Note: the PDK is modified. The flow below ran on ASAP7 with modified .lib files, in which the cells' delays, pin capacitances and power were randomly rescaled. The results are therefore not those of the original ASAP7. The other PDK files (.lef, .gds, wire RC) are unchanged.

==> src/rtl/inst_sequencer_pkg.sv <==
// Shared instruction-format constants for the instruction sequencer.
package inst_sequencer_pkg;

    localparam int INST_WIDTH = 64;
    localparam int OPC_LSB    = 24;
    localparam int OPC_MSB    = 26;
    localparam int OPC_WIDTH  = OPC_MSB - OPC_LSB + 1;
    localparam int WB_SEL_BIT = 63;

    // Any non-zero opcode produces a result; opcode 0 is a load.
    function automatic logic is_compute(input logic [OPC_WIDTH-1:0] opc);
        return opc != '0;
    endfunction

endpackage

==> src/rtl/inst_buffer.sv <==
// Program buffer: one write port, one registered read port.
// The storage array has no reset so it maps onto distributed RAM; only the
// read register is reset so the instruction output starts at zero.
module inst_buffer
    import inst_sequencer_pkg::*;
#(
    parameter int DEPTH = 16
) (
    input  logic                         clk,
    input  logic                         rst_n,
    input  logic                         we_i,
    input  logic [$clog2(DEPTH)-1:0]     waddr_i,
    input  logic [INST_WIDTH-1:0]        wdata_i,
    input  logic                         re_i,
    input  logic [$clog2(DEPTH)-1:0]     raddr_i,
    output logic [INST_WIDTH-1:0]        rdata_o
);

    logic [INST_WIDTH-1:0] mem_q [DEPTH];
    logic [INST_WIDTH-1:0] rdata_q;

    // Storage write, no reset so contents survive a sequencer reset.
    always_ff @(posedge clk) begin
        if (we_i) begin
            mem_q[waddr_i] <= wdata_i;
        end
    end

    // Read register advances only on an issue, so the word is held while stalled.
    always_ff @(posedge clk or negedge rst_n) begin
        if (!rst_n) begin
            rdata_q <= '0;
        end else if (re_i) begin
            rdata_q <= mem_q[raddr_i];
        end
    end

    assign rdata_o = rdata_q;

endmodule

==> src/rtl/inst_sequencer.sv <==
// Instruction sequencer: replays a stored program loop_cnt times toward the
// PE control decoder and tracks outstanding results until they all return.
module inst_sequencer
    import inst_sequencer_pkg::*;
#(
    parameter int DEPTH      = 16,
    parameter int PEND_WIDTH = 10
) (
    input  logic                         clk,
    input  logic                         rst_n,
    input  logic                         wr_en,
    input  logic [$clog2(DEPTH)-1:0]     wr_addr,
    input  logic [INST_WIDTH-1:0]        wr_data,
    input  logic                         start,
    input  logic [$clog2(DEPTH):0]       prog_len,
    input  logic [7:0]                   loop_cnt,
    input  logic                         stall,
    input  logic                         result_v,
    output logic                         inst_v,
    output logic [INST_WIDTH-1:0]        inst,
    output logic                         busy,
    output logic                         done,
    output logic                         err
);

    localparam int AW = $clog2(DEPTH);
    localparam int LW = AW + 1;
    localparam logic [PEND_WIDTH-1:0] PEND_MAX = '1;

    typedef enum logic [1:0] {
        S_IDLE  = 2'd0,
        S_ISSUE = 2'd1,
        S_DRAIN = 2'd2,
        S_DONE  = 2'd3
    } state_e;

    state_e                state_q, state_d;
    logic [AW-1:0]         pc_q, pc_d;
    logic [AW-1:0]         last_q, last_d;
    logic [7:0]            pass_q, pass_d;
    logic [PEND_WIDTH-1:0] pend_q, pend_d;
    logic                  err_q, err_d;
    logic                  inst_v_q;
    logic                  issue;
    logic                  len_ok;
    logic                  cmp_iss;

    assign len_ok  = (prog_len != '0) && (prog_len <= LW'(DEPTH));
    // A compute instruction counts as issued when it appears on the output.
    assign cmp_iss = inst_v_q && is_compute(inst[OPC_MSB:OPC_LSB]);

    inst_buffer #(
        .DEPTH(DEPTH)
    ) u_buf (
        .clk     (clk),
        .rst_n   (rst_n),
        .we_i    (wr_en && (state_q == S_IDLE)),
        .waddr_i (wr_addr),
        .wdata_i (wr_data),
        .re_i    (issue),
        .raddr_i (pc_q),
        .rdata_o (inst)
    );

    // Next-state, program counter, pass counter and outstanding-result logic.
    always_comb begin
        state_d = state_q;
        pc_d    = pc_q;
        last_d  = last_q;
        pass_d  = pass_q;
        pend_d  = pend_q;
        err_d   = err_q;
        issue   = 1'b0;

        if (cmp_iss && !result_v) begin
            if (pend_q != PEND_MAX) begin
                pend_d = pend_q + PEND_WIDTH'(1);
            end
        end else if (!cmp_iss && result_v) begin
            if (pend_q == '0) begin
                err_d = 1'b1;
            end else begin
                pend_d = pend_q - PEND_WIDTH'(1);
            end
        end

        case (state_q)
            S_IDLE: begin
                if (start && len_ok) begin
                    state_d = S_ISSUE;
                    pc_d    = '0;
                    last_d  = AW'(prog_len - LW'(1));
                    pass_d  = (loop_cnt == 8'd0) ? 8'd1 : loop_cnt;
                    pend_d  = '0;
                    err_d   = 1'b0;
                end
            end
            S_ISSUE: begin
                if (!stall) begin
                    issue = 1'b1;
                    if (pc_q == last_q) begin
                        pc_d   = '0;
                        pass_d = pass_q - 8'd1;
                        if (pass_q == 8'd1) begin
                            state_d = S_DRAIN;
                        end
                    end else begin
                        pc_d = pc_q + AW'(1);
                    end
                end
            end
            S_DRAIN: begin
                // The last issued word is still on the output until inst_v drops.
                if ((pend_q == '0) && !inst_v_q) begin
                    state_d = S_DONE;
                end
            end
            S_DONE: begin
                state_d = S_IDLE;
            end
            default: begin
                state_d = S_IDLE;
            end
        endcase
    end

    // Control state registers.
    always_ff @(posedge clk or negedge rst_n) begin
        if (!rst_n) begin
            state_q  <= S_IDLE;
            pc_q     <= '0;
            last_q   <= '0;
            pass_q   <= '0;
            pend_q   <= '0;
            err_q    <= 1'b0;
            inst_v_q <= 1'b0;
        end else begin
            state_q  <= state_d;
            pc_q     <= pc_d;
            last_q   <= last_d;
            pass_q   <= pass_d;
            pend_q   <= pend_d;
            err_q    <= err_d;
            inst_v_q <= issue;
        end
    end

    assign inst_v = inst_v_q;
    assign busy   = (state_q != S_IDLE);
    assign done   = (state_q == S_DONE);
    assign err    = err_q;

endmodule

==> config.mk <==
export PLATFORM = asap7
export DESIGN_NAME = inst_sequencer
export DESIGN_NICKNAME = d
export VERILOG_FILES = /design/src/rtl/inst_sequencer_pkg.sv /design/src/rtl/inst_buffer.sv /design/src/rtl/inst_sequencer.sv
export SDC_FILE = /design/constraint.sdc
export NUM_CORES = 1
export LEC_CHECK = 0
export ABC_CLOCK_PERIOD_IN_PS = 650
export BC_NLDM_LIB_FILES = /design/modified/asap7sc7p5t_AO_RVT_FF_nldm_211120.lib /design/modified/asap7sc7p5t_INVBUF_RVT_FF_nldm_220122.lib /design/modified/asap7sc7p5t_OA_RVT_FF_nldm_211120.lib /design/modified/asap7sc7p5t_SIMPLE_RVT_FF_nldm_211120.lib /design/modified/asap7sc7p5t_SEQ_RVT_FF_nldm_220123.lib
export BUFFER_PORTS_ARGS = -buffer_cell BUFx2_ASAP7_75t_R
export CAP_MARGIN = 10
export CORE_MARGIN = 1.2
export CORE_UTILIZATION = 56
export CORNER = BC
export DETAILED_ROUTE_END_ITERATION = 16
export PLACE_DENSITY = 0.73
export SYNTH_ARGS = -nofsm -noshare
export SYNTH_HDL_FRONTEND = slang
export SYNTH_SLANG_ARGS = --single-unit
==> constraint.sdc <==
# times in ps, capacitances in fF
create_clock -name clk -period 650 [get_ports clk]
set_input_delay 32.5 -clock clk [delete_from_list [all_inputs] [get_ports clk]]
set_output_delay 32.5 -clock clk [all_outputs]
set_load 0.5 [all_outputs]
==> asap7_excerpts/config.mk <==
# Excerpt of asap7/config.mk
# A value set with ?= is a default, which the design's own settings replace.
export DONT_USE_CELLS          = *x1p*_ASAP7* *xp*_ASAP7*
export DONT_USE_CELLS          += SDF* ICG*
export MIN_ROUTING_LAYER       ?= M2
export MIN_CLK_ROUTING_LAYER   ?= M4
export MAX_ROUTING_LAYER       ?= M7
==> asap7_excerpts/tech.lef <==
# Excerpt of asap7/lef/asap7_tech_1x_201209.lef
LAYER M2
  TYPE ROUTING ;
  DIRECTION HORIZONTAL ;
  WIDTH 0.018 ;
  PITCH 0.045 0.036 ;
END M2
LAYER M3
  TYPE ROUTING ;
  DIRECTION VERTICAL ;
  PITCH 0.036 ;
  WIDTH 0.018 ;
END M3
LAYER M4
  TYPE ROUTING ;
  DIRECTION HORIZONTAL ;
  PITCH 0.048 ;
  WIDTH 0.024 ;
END M4
LAYER M5
  TYPE ROUTING ;
  DIRECTION VERTICAL ;
  PITCH 0.048 ;
  WIDTH 0.024 ;
END M5
LAYER M6
  TYPE ROUTING ;
  DIRECTION HORIZONTAL ;
  PITCH 0.064 ;
  WIDTH 0.032 ;
END M6
LAYER M7
  TYPE ROUTING ;
  DIRECTION VERTICAL ;
  PITCH 0.064 ;
  WIDTH 0.032 ;
  TYPE ROUTING ;
  DIRECTION VERTICAL ;
END M7
# Excerpt of asap7/lef/asap7sc7p5t_28_R_1x_220121a.lef
SITE asap7sc7p5t
  CLASS CORE ;
  SIZE 0.054 BY 0.270 ;
END asap7sc7p5t
==> asap7_excerpts/setRC.tcl <==
# Excerpt of asap7/setRC.tcl
# kohm/um and fF/um, for estimates until the routed wires are extracted.
set_layer_rc -layer M2 -resistance 4.62311E-02 -capacitance 1.84542E-01
set_layer_rc -layer M3 -resistance 3.63251E-02 -capacitance 1.53955E-01
set_layer_rc -layer M4 -resistance 2.03083E-02 -capacitance 1.89434E-01
set_layer_rc -layer M5 -resistance 1.93005E-02 -capacitance 1.71593E-01
set_layer_rc -layer M6 -resistance 1.18619E-02 -capacitance 1.76146E-01
set_layer_rc -layer M7 -resistance 1.25311E-02 -capacitance 1.47030E-01
set_wire_rc -signal -resistance 3.23151E-02 -capacitance 1.73323E-01
set_wire_rc -clock -resistance 5.13971E-02 -capacitance 1.44549E-01
==> asap7_excerpts/modified/cells.lib <==
/* modified .lib (not the original values) */
/* Excerpt of the modified library that the flow read. It holds, for a selection of cell families,
   the type with the most instances after synthesis of run 1. It also covers part of the worst setup
   path after synthesis of run 1. Some of that path's arcs have their delay table, with only the
   index points near the path's slews and loads. Further tables are examples, with their first few
   index points only. All files have the units and conditions of the first. Everything else is left
   out. */
/* /design/modified/asap7sc7p5t_AO_RVT_FF_nldm_211120.lib (modified) */
library (asap7sc7p5t_AO_RVT_FF_nldm_211120) {
  delay_model : table_lookup;
  capacitive_load_unit (1,ff);
  leakage_power_unit : "1pW";
  time_unit : "1ps";
  voltage_unit : "1V";
  input_threshold_pct_fall : 50;
  input_threshold_pct_rise : 50;
  nom_voltage : 0.77;
  output_threshold_pct_fall : 50;
  output_threshold_pct_rise : 50;
  slew_lower_threshold_pct_fall : 10;
  slew_lower_threshold_pct_rise : 10;
  slew_upper_threshold_pct_fall : 90;
  slew_upper_threshold_pct_rise : 90;
  lu_table_template (delay_template_7x7_x1) {
    variable_1 : input_net_transition;
    variable_2 : total_output_net_capacitance;
  }
  power_lut_template (power_template_7x7_x1) {
    variable_1 : input_transition_time;
    variable_2 : total_output_net_capacitance;
  }
  cell (AO21x1_ASAP7_75t_R) {
    area : 0.08748;
    leakage_power () {
      value : 148.447;
    }
    pin (Y) {
      direction : output;
      function : "(A1 * A2) + (B)";
      internal_power () {
        related_pin : "B";
        when : "(!A1 * !A2)";
        rise_power (power_template_7x7_x1) {
          index_1 ("5, 10, 20");
          index_2 ("0.72, 1.44");
          values ( \
            "0.104633, 0.109555", \
            "0.0996089, 0.103659", \
            "0.0966672, 0.100339" \
          );
        }
      }
    }
    pin (A1) {
      direction : input;
      capacitance : 0.564207;
    }
    pin (A2) {
      direction : input;
      capacitance : 0.577097;
    }
    pin (B) {
      direction : input;
      capacitance : 0.577361;
    }
  }
  cell (AOI21x1_ASAP7_75t_R) {
    area : 0.11664;
    pin (Y) {
      direction : output;
      function : "(!A1 * !B) + (!A2 * !B)";
      timing () {
        related_pin : "A2";
        timing_sense : negative_unate;
        timing_type : combinational;
        cell_rise (delay_template_7x7_x1) {
          index_1 ("5, 10, 20");
          index_2 ("0.36, 0.72");
          values ( \
            "7.01618, 8.03051", \
            "8.23148, 9.30199", \
            "9.95863, 11.2196" \
          );
        }
      }
    }
    pin (A1) {
      direction : input;
      capacitance : 1.12821;
    }
    pin (A2) {
      direction : input;
      capacitance : 0.991691;
    }
    pin (B) {
      direction : input;
      capacitance : 1.12987;
    }
  }
}
/* /design/modified/asap7sc7p5t_INVBUF_RVT_FF_nldm_220122.lib (modified) */
library (asap7sc7p5t_INVBUF_RVT_FF_nldm_211120) {
  lu_table_template (delay_template_7x7_x1) {
    variable_1 : input_net_transition;
    variable_2 : total_output_net_capacitance;
  }
  cell (BUFx2_ASAP7_75t_R) {
    area : 0.0729;
    leakage_power () {
      value : 97.416;
    }
    pin (Y) {
      direction : output;
      function : "A";
    }
    pin (A) {
      direction : input;
      capacitance : 0.55396;
    }
  }
  cell (BUFx6f_ASAP7_75t_R) {
    area : 0.1458;
    pin (Y) {
      direction : output;
      function : "A";
      timing () {
        related_pin : "A";
        timing_sense : positive_unate;
        timing_type : combinational;
        cell_fall (delay_template_7x7_x1) {
          index_1 ("20, 40");
          index_2 ("2.88, 5.76, 11.52, 23.04");
          values ( \
            "16.4406, 18.0847, 20.795, 25.6444", \
            "20.8547, 22.59, 25.426, 30.38" \
          );
        }
      }
    }
    pin (A) {
      direction : input;
      capacitance : 1.27983;
    }
  }
  cell (INVx1_ASAP7_75t_R) {
    area : 0.04374;
    leakage_power () {
      value : 52.1859;
    }
    pin (Y) {
      direction : output;
      function : "!A";
      timing () {
        related_pin : "A";
        timing_sense : negative_unate;
        timing_type : combinational;
        cell_rise (delay_template_7x7_x1) {
          index_1 ("5, 10, 20");
          index_2 ("0.72, 1.44");
          values ( \
            "3.91253, 5.40021", \
            "5.02593, 6.66703", \
            "6.60162, 8.7815" \
          );
        }
      }
    }
    pin (A) {
      direction : input;
      capacitance : 0.704227;
    }
  }
}
/* /design/modified/asap7sc7p5t_OA_RVT_FF_nldm_211120.lib (modified) */
library (asap7sc7p5t_OA_RVT_FF_nldm_211120) {
  lu_table_template (delay_template_7x7_x1) {
    variable_1 : input_net_transition;
    variable_2 : total_output_net_capacitance;
  }
  cell (OA21x2_ASAP7_75t_R) {
    area : 0.10206;
    pin (Y) {
      direction : output;
      function : "(A1 * B) + (A2 * B)";
      timing () {
        related_pin : "A2";
        timing_sense : positive_unate;
        timing_type : combinational;
        cell_fall (delay_template_7x7_x1) {
          index_1 ("20, 40");
          index_2 ("1.44, 2.88");
          values ( \
            "18.0946, 20.1736", \
            "22.0816, 24.2471" \
          );
        }
      }
    }
    pin (A1) {
      direction : input;
      capacitance : 0.60599;
    }
    pin (A2) {
      direction : input;
      capacitance : 0.63552;
    }
    pin (B) {
      direction : input;
      capacitance : 0.623595;
    }
  }
  cell (OAI21x1_ASAP7_75t_R) {
    area : 0.11664;
    leakage_power () {
      value : 112.637;
    }
    pin (Y) {
      direction : output;
      function : "(!A1 * !A2) + (!B)";
    }
    pin (A1) {
      direction : input;
      capacitance : 1.21443;
    }
    pin (A2) {
      direction : input;
      capacitance : 1.05734;
    }
    pin (B) {
      direction : input;
      capacitance : 1.35131;
    }
  }
}
/* /design/modified/asap7sc7p5t_SIMPLE_RVT_FF_nldm_211120.lib (modified) */
library (asap7sc7p5t_SIMPLE_RVT_FF_nldm_250407) {
  lu_table_template (delay_template_7x7) {
    variable_1 : input_net_transition;
    variable_2 : total_output_net_capacitance;
  }
  power_lut_template (power_template_7x7) {
    variable_1 : input_transition_time;
    variable_2 : total_output_net_capacitance;
  }
  cell (AND2x2_ASAP7_75t_R) {
    area : 0.08748;
    cell_leakage_power : 90.4756;
    leakage_power () {
      value : 90.4756;
    }
    pin (Y) {
      direction : output;
      function : "(A * B)";
      timing () {
        related_pin : "A";
        timing_sense : positive_unate;
        timing_type : combinational;
        cell_rise (delay_template_7x7) {
          index_1 ("5, 10");
          index_2 ("1.44, 2.88, 5.76");
          values ( \
            "12.021, 14.0794, 17.6301", \
            "12.8234, 14.8798, 18.4258" \
          );
        }
      }
    }
    pin (A) {
      direction : input;
      capacitance : 0.695598;
    }
    pin (B) {
      direction : input;
      capacitance : 0.709724;
    }
  }
  cell (MAJx2_ASAP7_75t_R) {
    area : 0.13122;
    cell_leakage_power : 213.137;
    leakage_power () {
      value : 213.137;
    }
    pin (Y) {
      direction : output;
      function : "(A * B) + (A * C) + (B * C)";
      timing () {
        related_pin : "A";
        timing_sense : positive_unate;
        timing_type : combinational;
        cell_rise (delay_template_7x7) {
          index_1 ("5, 10, 20");
          index_2 ("1.44, 2.88, 5.76");
          values ( \
            "22.9417, 26.4911, 32.5631", \
            "24.9356, 28.4796, 34.5367", \
            "28.8799, 32.4132, 38.4563" \
          );
        }
      }
    }
    pin (A) {
      direction : input;
      capacitance : 0.765703;
    }
    pin (B) {
      direction : input;
      capacitance : 1.45081;
    }
    pin (C) {
      direction : input;
      capacitance : 1.24939;
    }
  }
  cell (NAND2x1_ASAP7_75t_R) {
    area : 0.08748;
    cell_leakage_power : 127.06;
    leakage_power () {
      value : 127.06;
    }
    pin (Y) {
      direction : output;
      function : "(!A) + (!B)";
      timing () {
        related_pin : "A";
        timing_sense : negative_unate;
        timing_type : combinational;
        cell_rise (delay_template_7x7) {
          index_1 ("5, 10, 20");
          index_2 ("0.72, 1.44, 2.88");
          values ( \
            "10.0814, 12.6844, 17.7441", \
            "12.2122, 14.8307, 19.9248", \
            "15.9826, 19.0982, 24.3932" \
          );
        }
      }
    }
    pin (A) {
      direction : input;
      capacitance : 1.29478;
    }
    pin (B) {
      direction : input;
      capacitance : 1.29666;
    }
  }
  cell (NOR2x1_ASAP7_75t_R) {
    area : 0.08748;
    cell_leakage_power : 98.168;
    leakage_power () {
      value : 98.168;
    }
    pin (Y) {
      direction : output;
      function : "(!A * !B)";
      timing () {
        related_pin : "A";
        timing_sense : negative_unate;
        timing_type : combinational;
        cell_rise (delay_template_7x7) {
          index_1 ("5, 10, 20");
          index_2 ("0.72, 1.44, 2.88");
          values ( \
            "5.56019, 7.10824, 10.136", \
            "6.55892, 8.15638, 11.1993", \
            "7.8456, 9.75021, 13.1314" \
          );
        }
      }
      internal_power () {
        related_pin : "B";
        rise_power (power_template_7x7) {
          index_1 ("5, 10");
          index_2 ("0.72, 1.44");
          values ( \
            "0.454566, 0.465071", \
            "0.442886, 0.451598" \
          );
        }
      }
    }
    pin (A) {
      direction : input;
      capacitance : 1.49253;
    }
    pin (B) {
      direction : input;
      capacitance : 1.51274;
    }
  }
  cell (OR3x1_ASAP7_75t_R) {
    area : 0.08748;
    cell_leakage_power : 125.228;
    leakage_power () {
      value : 125.228;
    }
    pin (Y) {
      direction : output;
      function : "(A) + (B) + (C)";
      timing () {
        related_pin : "B";
        timing_sense : positive_unate;
        timing_type : combinational;
        cell_fall (delay_template_7x7) {
          index_1 ("5, 10");
          index_2 ("0.72, 1.44");
          values ( \
            "25.5585, 28.9693", \
            "26.9655, 30.3674" \
          );
        }
      }
    }
    pin (A) {
      direction : input;
      capacitance : 0.594862;
    }
    pin (B) {
      direction : input;
      capacitance : 0.558;
    }
    pin (C) {
      direction : input;
      capacitance : 0.588104;
    }
  }
  cell (TIEHIx1_ASAP7_75t_R) {
    area : 0.04374;
    cell_leakage_power : 1.36646;
    leakage_power () {
      value : 1.36646;
    }
    pin (H) {
      direction : output;
      function : "1";
    }
  }
  cell (XNOR2x2_ASAP7_75t_R) {
    area : 0.16038;
    cell_leakage_power : 186.782;
    leakage_power () {
      value : 186.782;
    }
    pin (Y) {
      direction : output;
      function : "(A * B) + (!A * !B)";
      timing () {
        related_pin : "A";
        timing_sense : non_unate;
        timing_type : combinational;
        cell_rise (delay_template_7x7) {
          index_1 ("5, 10, 20");
          index_2 ("1.44, 2.88, 5.76");
          values ( \
            "23.4309, 25.9931, 30.5931", \
            "24.7365, 27.3048, 31.9001", \
            "27.0216, 29.5866, 34.1938" \
          );
        }
      }
    }
    pin (A) {
      direction : input;
      capacitance : 1.37444;
    }
    pin (B) {
      direction : input;
      capacitance : 1.28821;
    }
  }
}
/* /design/modified/asap7sc7p5t_SEQ_RVT_FF_nldm_220123.lib (modified) */
library (asap7sc7p5t_SEQ_RVT_FF_nldm_220123) {
  lu_table_template (delay_template_7x7) {
    variable_1 : input_net_transition;
    variable_2 : total_output_net_capacitance;
  }
  power_lut_template (passive_power_template_7x1) {
    variable_1 : input_transition_time;
  }
  cell (DFFASRHQNx1_ASAP7_75t_R) {
    area : 0.37908;
    pin (QN) {
      direction : output;
      function : "IQN";
      timing () {
        related_pin : "CLK";
        timing_sense : non_unate;
        timing_type : rising_edge;
        cell_fall (delay_template_7x7) {
          index_1 ("5, 10");
          index_2 ("0.72, 1.44");
          values ( \
            "43.0964, 47.72", \
            "44.9044, 49.5339" \
          );
        }
      }
    }
    pin (CLK) {
      direction : input;
      capacitance : 0.573593;
    }
    pin (D) {
      direction : input;
      capacitance : 0.710709;
    }
    pin (RESETN) {
      direction : input;
      capacitance : 0.915316;
    }
    pin (SETN) {
      direction : input;
      capacitance : 1.32748;
    }
    ff (IQN,IQNN) {
      clear : "!SETN";
      clocked_on : "CLK";
      next_state : "!D";
      preset : "!RESETN";
    }
  }
  cell (DFFHQNx1_ASAP7_75t_R) {
    area : 0.2916;
    leakage_power () {
      value : 158.233;
    }
    pin (QN) {
      direction : output;
      function : "IQN";
    }
    pin (CLK) {
      direction : input;
      capacitance : 0.595091;
      internal_power () {
        when : "(!D * !QN)";
        fall_power (passive_power_template_7x1) {
          index_1 ("5, 10");
          values ( \
            "0.817531, 0.810932" \
          );
        }
      }
    }
    pin (D) {
      direction : input;
      capacitance : 0.708339;
    }
    ff (IQN,IQNN) {
      clocked_on : "CLK";
      next_state : "!D";
    }
  }
}
# results with the modified .lib
Cells and area after synthesis of run 1, for the excerpt's cell types
- instances and area (library cell ; count ; area (um2)):
    AO21x1 ; 1551 ; 135.681
    NOR2x1 ; 1057 ; 92.466
    DFFHQNx1 ; 1024 ; 298.598
    AND2x2 ; 534 ; 46.714
    BUFx2 ; 490 ; 35.721
    INVx1 ; 95 ; 4.155
    DFFASRHQNx1 ; 94 ; 35.634
    OAI21x1 ; 49 ; 5.715
    NAND2x1 ; 20 ; 1.750
    OA21x2 ; 16 ; 1.633
    AOI21x1 ; 10 ; 1.166
    OR3x1 ; 8 ; 0.700
    BUFx6f ; 7 ; 1.021
    XNOR2x2 ; 6 ; 0.962
    MAJx2 ; 2 ; 0.262
    TIEHIx1 ; 1 ; 0.044
    types not in the excerpt (29) ; 407 ; 57.416
    all cells ; 5371 ; 719.640

Cell delays on the worst setup path before layout of run 1
Ideal clock, no wire load.
- kind: register -> register
- clock arrival at the launching flip-flop: 0.0 ps
- arc by arc (library cell ; pins ; edge in and out ; input transition (ps) ; fanout ; load (fF) ; arc delay (ps)):
    DFFASRHQNx1 ; CLK -> QN ; rise -> fall ; 0.0 ; 1 ; 1.28 ; 44.9
    BUFx6f ; A -> Y ; fall -> fall ; 21.2 ; 10 ; 7.87 ; 19.4
    OR4x2 ; D -> Y ; fall -> fall ; 10.5 ; 5 ; 4.08 ; 50.5
    OR5x2 ; E -> Y ; fall -> fall ; 25.3 ; 5 ; 4.28 ; 64.0
    OA21x2 ; A2 -> Y ; fall -> fall ; 28.9 ; 2 ; 1.76 ; 20.3
    OR3x1 ; B -> Y ; fall -> fall ; 8.0 ; 1 ; 0.99 ; 27.7
    AOI21x1 ; A2 -> Y ; fall -> rise ; 13.2 ; 1 ; 0.71 ; 9.9
- data arrival time: 236.5 ps
- data required time: 632.2 ps
- path slack: 395.7 ps

# results with the modified .lib
==> results of run 1 <==
-- sequential cells by signal (all words and copies together) (netlist names) --
register,cells
pc_q,4
pend_q,10
inst_v,1
u_buf.rdata_o,64
last_q,4
err,1
state_q,2
u_buf.mem_q,1024
pass_q,8
-- worst register-to-register path, stage delays in order (launching register included) --
cell and delay [ps]:
DFFASRHQNx1 95, INVx1 18, OR3x4 72, INVx1 25, BUFx3 57, NAND2x1 99
AO221x1 50, OAI21x1 9
-- worst max-delay path by stage --
stage / cells after the start / end
4_1_cts: 7 / u_buf.rdata_o[26]
3_5_place_dp: 7 / u_buf.rdata_o[34]
3_3_place_gp: 7 / u_buf.rdata_o[27]
5_1_grt: 7 / u_buf.rdata_o[13]
2_1_floorplan: 6 / pend_q[0]
6_report: 7 / u_buf.rdata_o[13]
-- power by group through the flow --
stage | combinational [uW] | sequential (uW) | clock (uW)
2_1_floorplan | 1430 | 3670 | 0
3_3_place_gp | 1620 | 3750 | 0
3_5_place_dp | 1630 | 3750 | 0
4_1_cts | 1700 | 3650 | 2270
5_1_grt | 1790 | 3660 | 2350
6_report | 1710 | 3650 | 2270
-- cell families (layout without fill, tap and decap cells) --
family,Yosys count,count (layout)
other,1,94
AND/OR/NAND/NOR,1674,1674
AO/OA/AOI/OAI,1970,1970
adder cells (fa/ha/maj),2,2
flip-flops,1118,1118
buffers and inverters,597,738
XOR/XNOR,9,9
-- final cells by class --
| class | instances | area [sq um] |
|---|---|---|
| Fill cell | 6590 | 511.1 |
| Tap cell | 331 | 9.652 |
| Clock buffer | 94 | 24.45 |
| Multi-Input combinational cell | 3655 | 345.3 |
| Inverter | 95 | 4.184 |
| Sequential cell | 1118 | 334.2 |
| Timing Repair Buffer | 530 | 40.87 |
| Clock inverter | 19 | 2.100 |
| Tie cell | 94 | 4.112 |
-- metrics by stage --
stage,cell area (sq um),power [uW]
final,764.9,7631
after CTS,764.6,7619
after global routing,764.9,7796
after floorplan,723.7,5108
after detailed placement,714.7,5377
after global placement,714.7,5369
-- layer usage --
metal / GRT usage (%) / up-vias / wire length [um]
M7: 0 / - / 0
M6: 0 / 0 / 0
M5: 1.675 / 2 / 273
M4: 2.577 / 231 / 1822
M3: 24.80 / 3091 / 7455
M2: 32.95 / 26998 / 6538
M1: - / 18468 / -
-- layout by cell type, fill, tap and decap left out, types with 3 or more instances in the layout --
| master | netlist | routed |
|---|---|---|
| AND2x2 | 534 | 524 |
| DFFHQNx1 | 1024 | 1024 |
| OR4x1 | 3 | 3 |
| BUFx16f | 0 | 66 |
| AND3x1 | 19 | 13 |
| OA211x2 | 6 | 6 |
| AND3x4 | 0 | 6 |
| XOR2x2 | 3 | 3 |
| BUFx8 | 0 | 5 |
| INVx3 | 0 | 13 |
| NAND2x1 | 20 | 19 |
| NOR2x1 | 1057 | 1056 |
| AOI21x1 | 10 | 10 |
| AO32x1 | 8 | 8 |
| OA21x2 | 16 | 16 |
| INVx1 | 95 | 94 |
| OAI21x1 | 49 | 49 |
| OA22x2 | 41 | 41 |
| BUFx2 | 490 | 479 |
| DFFASRHQNx1 | 94 | 94 |
| XNOR2x2 | 6 | 6 |
| BUFx6f | 7 | 25 |
| AND5x1 | 8 | 8 |
| AOI22x1 | 26 | 26 |
| AO21x1 | 1551 | 1551 |
| OR3x1 | 8 | 7 |
| INVx5 | 0 | 3 |
| AOI221x1 | 23 | 23 |
| BUFx4 | 0 | 5 |
| AO22x1 | 44 | 44 |
| AO221x1 | 191 | 191 |
| AND2x4 | 1 | 11 |
| AND4x1 | 11 | 11 |
| NOR2x2 | 2 | 3 |
| BUFx3 | 0 | 43 |
| TIEHIx1 | 1 | 94 |
==> run summary, run 1 <==
The flow ran to the end, and the final reports show no timing, DRC or antenna violations. After synthesis, the largest family of logic cells by area is compound AO/OA/AOI/OAI gates. The chip width came out at between 30 and 40 um.

The synthesized netlist devotes less than 1% of its cell area to adder and majority cells. Across the routed clock network, the largest skew measured is 11.43 ps. The detail route stage leaves a number of antenna-violating nets equal to 0.

The share of the synthesized netlist area taken by xor and xnor gates came out at 0.2006%. In the final design database the tool counted between 5000 and 6000 nets. At the end of routability-driven placement, the weighted congestion stood at roughly 0.55. The die area came out at around 1500 sq um. The clock share of power is 29.7%.

The worst slack at placement is approximately 220 ps. The post-route worst hold slack is ~8.0 ps. The leading area contributor after synthesis is DFFHQNx1. The yosys synthesis warning count came out at 1.

Setup repair after global routing left no endpoint under its margin. By area the synthesized netlist is led by DFFHQNx1 41%, AO21x1 19%, NOR2x1 13%, AND2x2 6.5%, BUFx2 5.0%. After layout, the worst path uses about two thirds of the clock period.

The kind of cell with the highest combined delay along the critical path is simple AND/OR/NAND/NOR gates. Derived from the worst setup path, the maximum achievable clock frequency is ~2.3 GHz. The number of global-route vias before repair is about 42000. For the finished layout, the period the worst path requires is ~440 ps.

The floorplan step set the die height to 38.25 um. The worst setup path category is flop to flop. Summed over all nets, the switching power comes to 2254 uW. The H-tree was split into 2 levels. In the synthesized netlist the dominant register cell turns out to be DFFHQNx1. Net switching is around 30% of the power.

Cells fill about three fifths of the core in the end. The starting utilization of the core area is 56.40%. After synthesis the cells add up to 719.6 sq um.

The worst-case vdd ir drop came out at approximately 4.5 mV. The worst register-to-register path has a depth of 7. The number of top-level pins came out at 155. The sequential area share after synthesis came out at between 40% and 50%.

The total count of hold-check failures in the final report came to 0. The overall track demand over capacity in global routing came out at between 10% and 20%. The core region is roughly 1300 sq um. The number of max-cap violations came out at 0. The number of port buffers came out at ~150. After clock tree synthesis, the flow added hold-fix buffers numbering 320. The post-synthesis share of cell area spent on and, or, nand and nor gates is between 20% and 30%. Clock tree synthesis selected as its root buffer the cell BUFx8. The area share of the leading cell type in the synthesized netlist is between 40% and 50%. The count of buffering cells on the critical path with inverters included came out at 3.

The startpoint of the most critical hold path is wr_data[15]. The growth of design area from synthesis to finish is 6.293%. The clock reaches the later pin of the worst-skew pair after ~90 ps.

The cell-internal power came out at 5377 uW. The relative slew slack is less than 1%. By count the netlist is led by 1551 x AO21x1, 1057 x NOR2x1, 1024 x DFFHQNx1. The post-CTS setup repair buffer count came out at 0. The flop-to-flop setup slack is ~210 ps.

The instance count of the mapped netlist is ~5400. After legalization and detailed placement, the total HPWL measured 8370 um. The arrival time of the worst setup path came out at a little over 500 ps. The synthesized area per cell is 0.1340 sq um.

TritonCTS built the clock tree. The startpoint identified for the worst register-to-register timing path is state_q[1]. The worst setup path is launched from a flop. In the final layout, the share of cells above drive strength 1 is 22.77%. The endpoint of the worst hold path is u_buf.mem_q[14][15]. The worst setup path is captured at a flop. The antenna diode count came out at 0. The vias per cell is about 8. The number of cells in the design after placement is roughly 5500. The post-layout instance count excluding filler cells came out at 5936.

The number of buffers created by CTS is 60. Setup violations remaining at the end of the flow were counted as 0. The worst path meets setup with about 210 ps of slack. After clock tree synthesis, the clock-pin slew on the worst setup and hold paths is 21 ps.

The total negative slack for setup checks is 0 ps. The transition time at the pin with the least slew margin came out at between 300 and 400 ps. The class of the worst hold path is input port to flop. The sequential cell fraction of total power came out at a little under half. The total of cells resized after clock tree synthesis came out at 0. In this run the worst setup path begins at state_q[1]. The cell depth of the worst min-delay path came out at 5. The cell area power density came out at around 10000 nW/um^2. After the first detailed-routing iteration, the DRC count stood at 1321. At the worst endpoint, the required time is between 700 and 800 ps.

The most instantiated library cell after synthesis is AO21x1. The largest individual stage delay along the critical path comes from the cell DFFASRHQNx1. Combinational logic burns about 23% of the power. The maximum number of buffers from clock root to sink is 3. The delay of the slowest cell on the worst path came out at around 95 ps.

The max-slew violation total from the final report came out at 0. Row generation in the floorplan step produced about 130 rows. The number of remaining DRC errors came out at 0.

The total congestion overflow is 0. The proportion of register bits with asynchronous set or reset after synthesis is under 10%. The signal on the critical path passes through INVx1, OR3x4, INVx1, BUFx3, NAND2x1, AO221x1, OAI21x1. The compound-cell area share of the yosys netlist is between 20% and 30%.

Across all layers, the routed design uses 48790 vias. The average wire per standard cell came out at roughly 2.7 um. The first-pass GRT wire length came out at 24120 um. The number of different library cells in the post-synthesis netlist is between 40 and 50. The wire length reported by the detailed router came out at 16090 um. Along the worst path, the maximum fanout reaches 48. The number of search-and-repair iterations in the first detailed-routing pass is 4. The maximum number of pins on one net before global-route repair is 106. Synthesis inferred about 1100 register bits. In this design, the critical path's most frequently occurring cell is INVx1. The number of sinks on the clock net came out at ~1100. The worst register-to-register path ends at u_buf.rdata_o[13]. In this run the static leakage power is 0.6981 uW.
No activity file was read; power rests on OpenSTA's default activity.
==> inputs of run 2 (changes only) <==
- ABC_CLOCK_PERIOD_IN_PS: 650 -> 420
- clock period: 650 -> 420 ps (I/O delays scaled with it)
# results with the modified .lib
==> run 2 against run 1 <==
Clock power is 49% higher. Cell area is 1.5% higher. Power increased by 54%.
==> run summary, run 2 (same netlist as run 1, synthesis figures left out) <==
The floorplan die height came out at around 38 um. The relative slew slack came out at roughly a quarter. Leaving out fill and tap cells, the most frequent cell in the layout is AO21x1.

The maximum fanout count along the critical path is 73. The maximum number of pins on one net before global-route repair came out at a little over 90. The total overflow left after global routing is 0.

The detail route stage leaves a number of antenna-violating nets equal to 0. The number of global-route vias before repair was between 40000 and 50000. In this run the number of H-tree levels came out at 2. The leakage power of the design came out at ~0.7 uW. The final HPWL from detailed placement is a little over 9000 um.

The number of gates resized after CTS was 0. The clock-pin transition on the worst setup and hold timing paths came out at between 15 and 20 ps. The tightest min-delay check is of the input port to flop type. The final worst clock skew came out at 9.675 ps. The number of buffers created by CTS is 60.

The number of sinks on the clock net is around 1100. The fraction of layout cells with a size suffix above 1 is about a quarter. The total negative slack for setup checks is 0 ps.

The flow ran to the end, and the final reports show no timing, DRC or antenna violations. In this run the critical register-to-register path is launched from pc_q[0]. The total number of vias came out at between 40000 and 50000. The total count of hold-check failures in the final report came out at 0.

The first routing iteration left approximately 1300 violations. STA classifies the critical path startpoint as a flop. The last weighted congestion value of the routability-driven placer came out at 0.5662. The signal on the critical path passes through BUFx6f, INVx3, BUFx6f, AO21x1, AO221x1, OA22x2, OAI21x1. The total non-filler cell area in the finished layout came out at 776.2 sq um. The area of placed instances is between 700 and 800 sq um. The transition time at the pin with the least slew margin came out at approximately 240 ps.

The final clock period utilization by the worst path came out at between 80% and 90%. The max-slew violation total from the final report came to 0. The clock tree from TritonCTS is done. Once the clock tree was built, the setup fixing pass inserted 0 buffers. Buffers placed on the I/O ports in this run total between 150 and 200. The first-pass GRT wire length came out at around 24000 um.

The chip width is between 30 and 40 um. The cell area power density is about 15000 nW/um^2. The placeable core area came out at approximately 1300 sq um. The total number of placement rows is ~130.

After detailed routing, the total wire length is approximately 16000 um. Setup repair after global routing left no endpoint under its margin. The count of buffering cells on the critical path with inverters included came out at 3. In the routed layout, each cell is associated on average with a via count of slightly above 8.

The required arrival time at the worst endpoint is a little under 500 ps. For this run, the slowest stage of the critical path takes approximately 58 ps. The root buffer cell chosen for the clock tree is BUFx8. The starting utilization of the core area is a little under three fifths.

The number of nets in the finished design came out at around 5800. The growth of design area from synthesis to finish came out at 7.853%. The number of top-level pins came out at 155. The arrival time of the worst setup path is 425 ps. For this run, design rule violations remaining after detail routing come to 0. The number of max-cap violations is 0.

In the layout the commonest cells are 1551 x AO21x1, 1056 x NOR2x1, 1024 x DFFHQNx1, 560 x BUFx2, 524 x AND2x2. The number of filler cells placed in the layout came out at between 6000 and 7000. The overall track demand over capacity in global routing came out at approximately 13%. The worst-case vdd ir drop is around 8.7 mV.

The floorplan step defined a die boundary enclosing between 1000 and 1500 sq um. For this design, the CTS-stage hold fixing added 399 buffers. Among cell families on the critical path, the largest total delay comes from buffers and inverters. The register with the most flip-flops in the layout has about 1000 of them. u_buf.mem_q holds more flip-flops than any other register. Among the stages of the critical path, the cell type that occurs most often is BUFx6f.

The startpoint of the most critical hold path is wr_data[45]. Tracing the worst setup path back leads to its startpoint at pc_q[0]. The critical path is of the flop to flop type. The number of search-and-repair iterations in the first detailed-routing pass is 4. The maximum achievable frequency is around 2.8 GHz. The capturing element type of the critical path is a flop. The average wire per standard cell is around 2.7 um. For this design, the slowest cell found on the critical path is DFFASRHQNx1.

The minimum clock period after layout came out at roughly 360 ps. The antenna diode count is 0. The number of endpoints failing setup at the final stage came out at 0.

The source-to-sink clock delay at the later pin of the worst-skew pair is 88 ps. The maximum number of buffers from clock root to sink came out at 3.
[run 2: cell count changes in the layout (fill, tap and decap cells not counted), sizes merged]
cell and delta:
CKINVDC +1, INV -6, BUF +146
[run 2: cell type report]
class | count | area, sq um | area share (%)
inverter | 95 | 4.184 | 0.5391
tie | 94 | 4.112 | 0.5297
multi-input combinational | 3655 | 345.3 | 44.49
sequential | 1118 | 334.2 | 43.06
timing repair buffer | 673 | 53.10 | 6.841
clock buffer | 97 | 23.66 | 3.049
clock inverter | 14 | 1.881 | 0.2423
tap | 331 | 9.652 | 1.244
[run 2: path summary, 6_finish.rpt]
| kind | end | slack (ps) | cells past startpoint |
|---|---|---|---|
| worst min-delay path | u_buf.mem_q[7][45] | 7 | 5 |
| max in group asynchronous | u_buf.rdata_o[14] | 332 | 7 |
| worst min register to register | err | 50 | 2 |
| min in group asynchronous | pass_q[2] | 15 | 6 |
| worst max-delay path | u_buf.rdata_o[17] | 61 | 7 |
| worst max register to register | u_buf.rdata_o[17] | 61 | 7 |
[run 2: power by group]
part | internal, uW | total, uW | switching, uW
Combinational | 1210 | 2730 | 1520
Sequential | 5230 | 5650 | 419
Clock | 1840 | 3390 | 1550
[run 2: worst min-delay path, stage by stage]
cell    delay, ps
BUFx2          11
BUFx2          13
BUFx2          14
BUFx2          25
AO21x1         22
[run 2: stage by stage]
| step | utilization, % | setup slack, ps | hold WS [ps] | instances | total power, uW |
|---|---|---|---|---|---|
| 5_1_grt | 60.83 | 70.55 | 1.979 | 6077 | 12020 |
| 3_5_place_dp | 56.55 | 104.2 | 33.94 | 5567 | 8386 |
| 2_1_floorplan | - | 165.7 | 1.054 | 5464 | 7905 |
| 3_3_place_gp | 56.55 | 106.4 | 33.67 | 5567 | 8372 |
| 4_1_cts | 60.83 | 96.02 | 0.06330 | 6077 | 11770 |
| 6_report | 60.83 | 61.10 | 7.215 | 6077 | 11770 |
[run 2: per-layer routing]
metal	GRT usage (%)	wire [um]
M2	33.02	6568
M4	2.011	1741
M7	0	0
M5	1.790	280
M6	0	0
M3	25.72	7616
==> inputs of run 3 (changes only) <==
- SYNTH_HIERARCHICAL: default -> 1
- SYNTH_MINIMUM_KEEP_SIZE: default -> 0
# results with the modified .lib
==> run 3 against run 2 <==
Sequential power down 16%. Highest routed layer is now M6. Critical path type unchanged. Die area rose by 0.74%. Synthesized cell count up 3.3%. Sequential cell count stayed put.
==> run summary, run 3 <==
The run finished with clean final reports. The source-to-sink clock delay at the later pin of the worst-skew pair is 85 ps. The number of different library cells in the post-synthesis netlist is 37. The worst register-to-register path begins at pc_q[1].

The number of max-cap violations came out at 0. For this run the aggregate overflow at the end of global routing stands at 0. Entering global routing, the biggest net connects 95 pins.

The total negative slack for setup checks is 0 ps. The wire length reported by the detailed router came out at 15960 um. TritonCTS built the clock tree. Counting every sink on the clock net gives 1118. The worst register-to-register path ends at u_buf/rdata_o[61]. After detailed routing, the number of remaining DRC violations is 0. The cell sitting at the root of the clock tree is a BUFx8. The final worst clock skew is 9.650 ps.

The M2 track demand over resource in global routing is between 30% and 40%. The library cells used most frequently in the layout, excluding fill and tap cells, are 1039 x AO21x1, 1032 x NOR2x1, 1024 x DFFHQNx1, 781 x NAND2x1, 563 x BUFx2. The maximum fanout count along the critical path came out at 84. STA classifies the critical path startpoint as a flop. The growth of design area from synthesis to finish came out at 7.757%. The post-CTS setup repair buffer count came out at 0. The total count of hold-check failures in the final report came out at 0.

The average wire per standard cell is 2.547 um. The slowest stage of the critical path belongs to the cell DFFASRHQNx1. After clock tree synthesis, the clock-pin slew on the worst setup and hold paths is roughly 15 ps. The yosys synthesis warning count is 33. The M4 routing resource usage after global routing is approximately 1.7%. Of the available clock period, the critical path in the final layout requires between 80% and 90%. Traced cell by cell, the critical path runs through INVx3, BUFx6f, NAND2x1, AO33x2, OR4x1, OA211x2. The antenna diode count came out at 0.

The relative slew slack came out at 5.385%. The delay of the slowest cell on the worst path is roughly 60 ps. The maximum achievable frequency came out at approximately 2.7 GHz. The number of buffers created by CTS came out at 60.

The flip-flop count of the largest register after layout is ~1000. The proportion of register bits with asynchronous set or reset after synthesis came out at approximately 8.4%. The flop-to-flop setup slack came out at 55 ps.

The starting utilization of the core area came out at 56.67%. M2 is the most crowded layer. The area share of the leading cell type in the synthesized netlist came out at around 40%. The die area is roughly 1500 sq um. The transition time at the pin with the least slew margin is 302.8 ps. In this run the horizontal extent of the chip is between 30 and 40 um. The class of the worst hold path is input port to flop. The synthesized area is roughly 730 sq um. The worst-case vdd ir drop is about 6.6 mV. The max-slew violation total from the final report is 0. The leakage power of the design came out at 0.7580 uW. The overall track demand over capacity in global routing is 12.53%. Leaving out fill and tap cells, the most frequent cell in the layout is AO21x1. STA classifies the critical path endpoint as a flop. The total non-filler cell area in the finished layout is roughly 780 sq um. By area the synthesized netlist is led by DFFHQNx1 41%, AO21x1 13%, NOR2x1 12%, NAND2x1 9.4%, OA211x2 5.2%. The H-tree level count came out at 2. The most instantiated library cell after synthesis is AO21x1. The vias per cell is roughly 7.9. The count of state elements after synthesis came out at 1118. After technology mapping, the gate count stands at about 5600.

In the global route stage, M3 resource usage came out at between 20% and 30%. Setup repair after global routing left no endpoint under its margin. The register area came out at 334.2 sq um. The leading register cell type out of synthesis is DFFHQNx1. The number of search-and-repair iterations in the first detailed-routing pass is 4. The register ranked first by flip-flop count is u_buf/mem_q. The total of cells resized after clock tree synthesis came out at 0. The layout has 6536 filler cells. At the end of routability-driven placement, the weighted congestion stood at 0.5604.

The critical path is of the flop to flop type. DFFHQNx1 takes more of the synthesized area than any other cell. The number of endpoints failing setup at the final stage is 0. The fraction of layout cells with a size suffix above 1 came out at approximately 22%. Sorting the synthesized cells by how often they occur yields 1039 x AO21x1, 1034 x NOR2x1, 1024 x DFFHQNx1.

The required arrival time at the worst endpoint is around 480 ps. The sequential area share after synthesis is 46.08%. The worst-case reg-to-reg path depth is 6.

Buffers placed on the I/O ports in this run total 154. The total number of vias is 49534. The violation count after the first detailed-route iteration came out at 1346.

The multi-input logic area came out at about 340 sq um. The core region is between 1000 and 1500 sq um. The worst hold path begins at wr_data[29]. The worst hold path terminates at u_buf/mem_q[6][29].

The first-pass GRT wire length came out at ~24000 um. The cell area power density came out at 15140 nW/um^2. The minimum clock period after layout came out at 364.9 ps. The number of global-route vias before repair is approximately 44000. The final layout contains 5969 nets. The arrival time of the worst setup path came out at roughly 430 ps.

The area of placed instances is 726.4 sq um. The cell depth of the worst min-delay path came out at 5. The count of antenna-violating nets left after detailed routing came out at 0. The synthesized area per cell came out at roughly 0.13 sq um. The number of top-level pins came out at between 150 and 200.

Counting along the longest clock path gives a buffer depth of 3. The floorplan die height came out at 38.39 um. Summed over all nets, the half-perimeter wirelength after detailed placement is slightly above 9000 um. The total number of placement rows came out at around 130.
[run 3: cell count changes after synthesis, sizes merged, moves of 41 or more]
cell / delta
NAND2: +763
AND2: -516
AO21: -512
OA211: +319
INV: +252
AO221: -190
AO33: +128
OR4: +127
OA22: -41
[run 3: how the worst max path moves through the flow]
stage                     startpoint             endpoint  cells after the start
after global routing         pc_q[1]    u_buf/rdata_o[62]                      7
final                        pc_q[1]    u_buf/rdata_o[61]                      6
after floorplan           state_q[1]  u_buf/mem_q[12][43]                      8
after CTS                 state_q[1]  u_buf/mem_q[13][31]                      7
after global placement    state_q[1]   u_buf/mem_q[4][34]                      5
after detailed placement  state_q[1]   u_buf/mem_q[4][33]                      6
[run 3: report_power, final]
group / leakage [uW] / total (uW) / switching (uW) / internal (uW)
Clock: 0.0280 / 3420 / 1560 / 1860
Combinational: 0.585 / 3650 / 2020 / 1630
Sequential: 0.145 / 4760 / 85.0 / 4680
[run 3: layer usage]
metal	wire (um)	share of wire [%]
M7	0	0
M2	6428	40
M5	288	1.8
M3	7621	48
M6	1	0.0063
M4	1621	10
[run 3: area by class of cell]
type | instances | share of cell area (%)
multi-input cells | 3583 | 43.09
flip-flops and latches | 1118 | 42.76
repair buffers | 678 | 7.126
clock buffers | 96 | 3.044
inverters | 347 | 1.959
well taps | 331 | 1.235
tie cells | 94 | 0.5261
clock inverters | 18 | 0.2537
[run 3: logic make-up after synthesis]
kind of cell / synth area share [%]
other: 0.01206
adder cells (fa/ha/maj): 0.03618
XOR/XNOR: 0.3096
AND/OR/NAND/NOR: 24.84
AO/OA/AOI/OAI: 21.07
buffers and inverters: 7.657
flip-flops: 46.08
[run 3: per-stage QoR]
step | setup WS (ps) | power [uW] | utilization (%) | instances | hold slack (ps)
finish | 55.09 | 11830 | 61.07 | 6265 | 6.192
global route | 79.30 | 12080 | 61.07 | 6265 | 0.9031
CTS | 102.5 | 11840 | 61.07 | 6265 | 0.06672
detailed placement | 110.2 | 8474 | 56.76 | 5748 | 35.83
global placement | 111.3 | 8468 | 56.76 | 5748 | 34.99
floorplan | 187.2 | 8123 | - | 5642 | 1.054
[run 3: what timing repair did]
item,CTS,global route
hold buffers,403,0
endpoints found under the hold margin,1141,0
endpoints found under the setup margin,0,0
[run 3: critical path, delay by kind of cell (launching register included)]
family	cells	cell delay, ps
compound gates	2	50
buf+inv	2	65
flops	1	60
simple gates	2	64
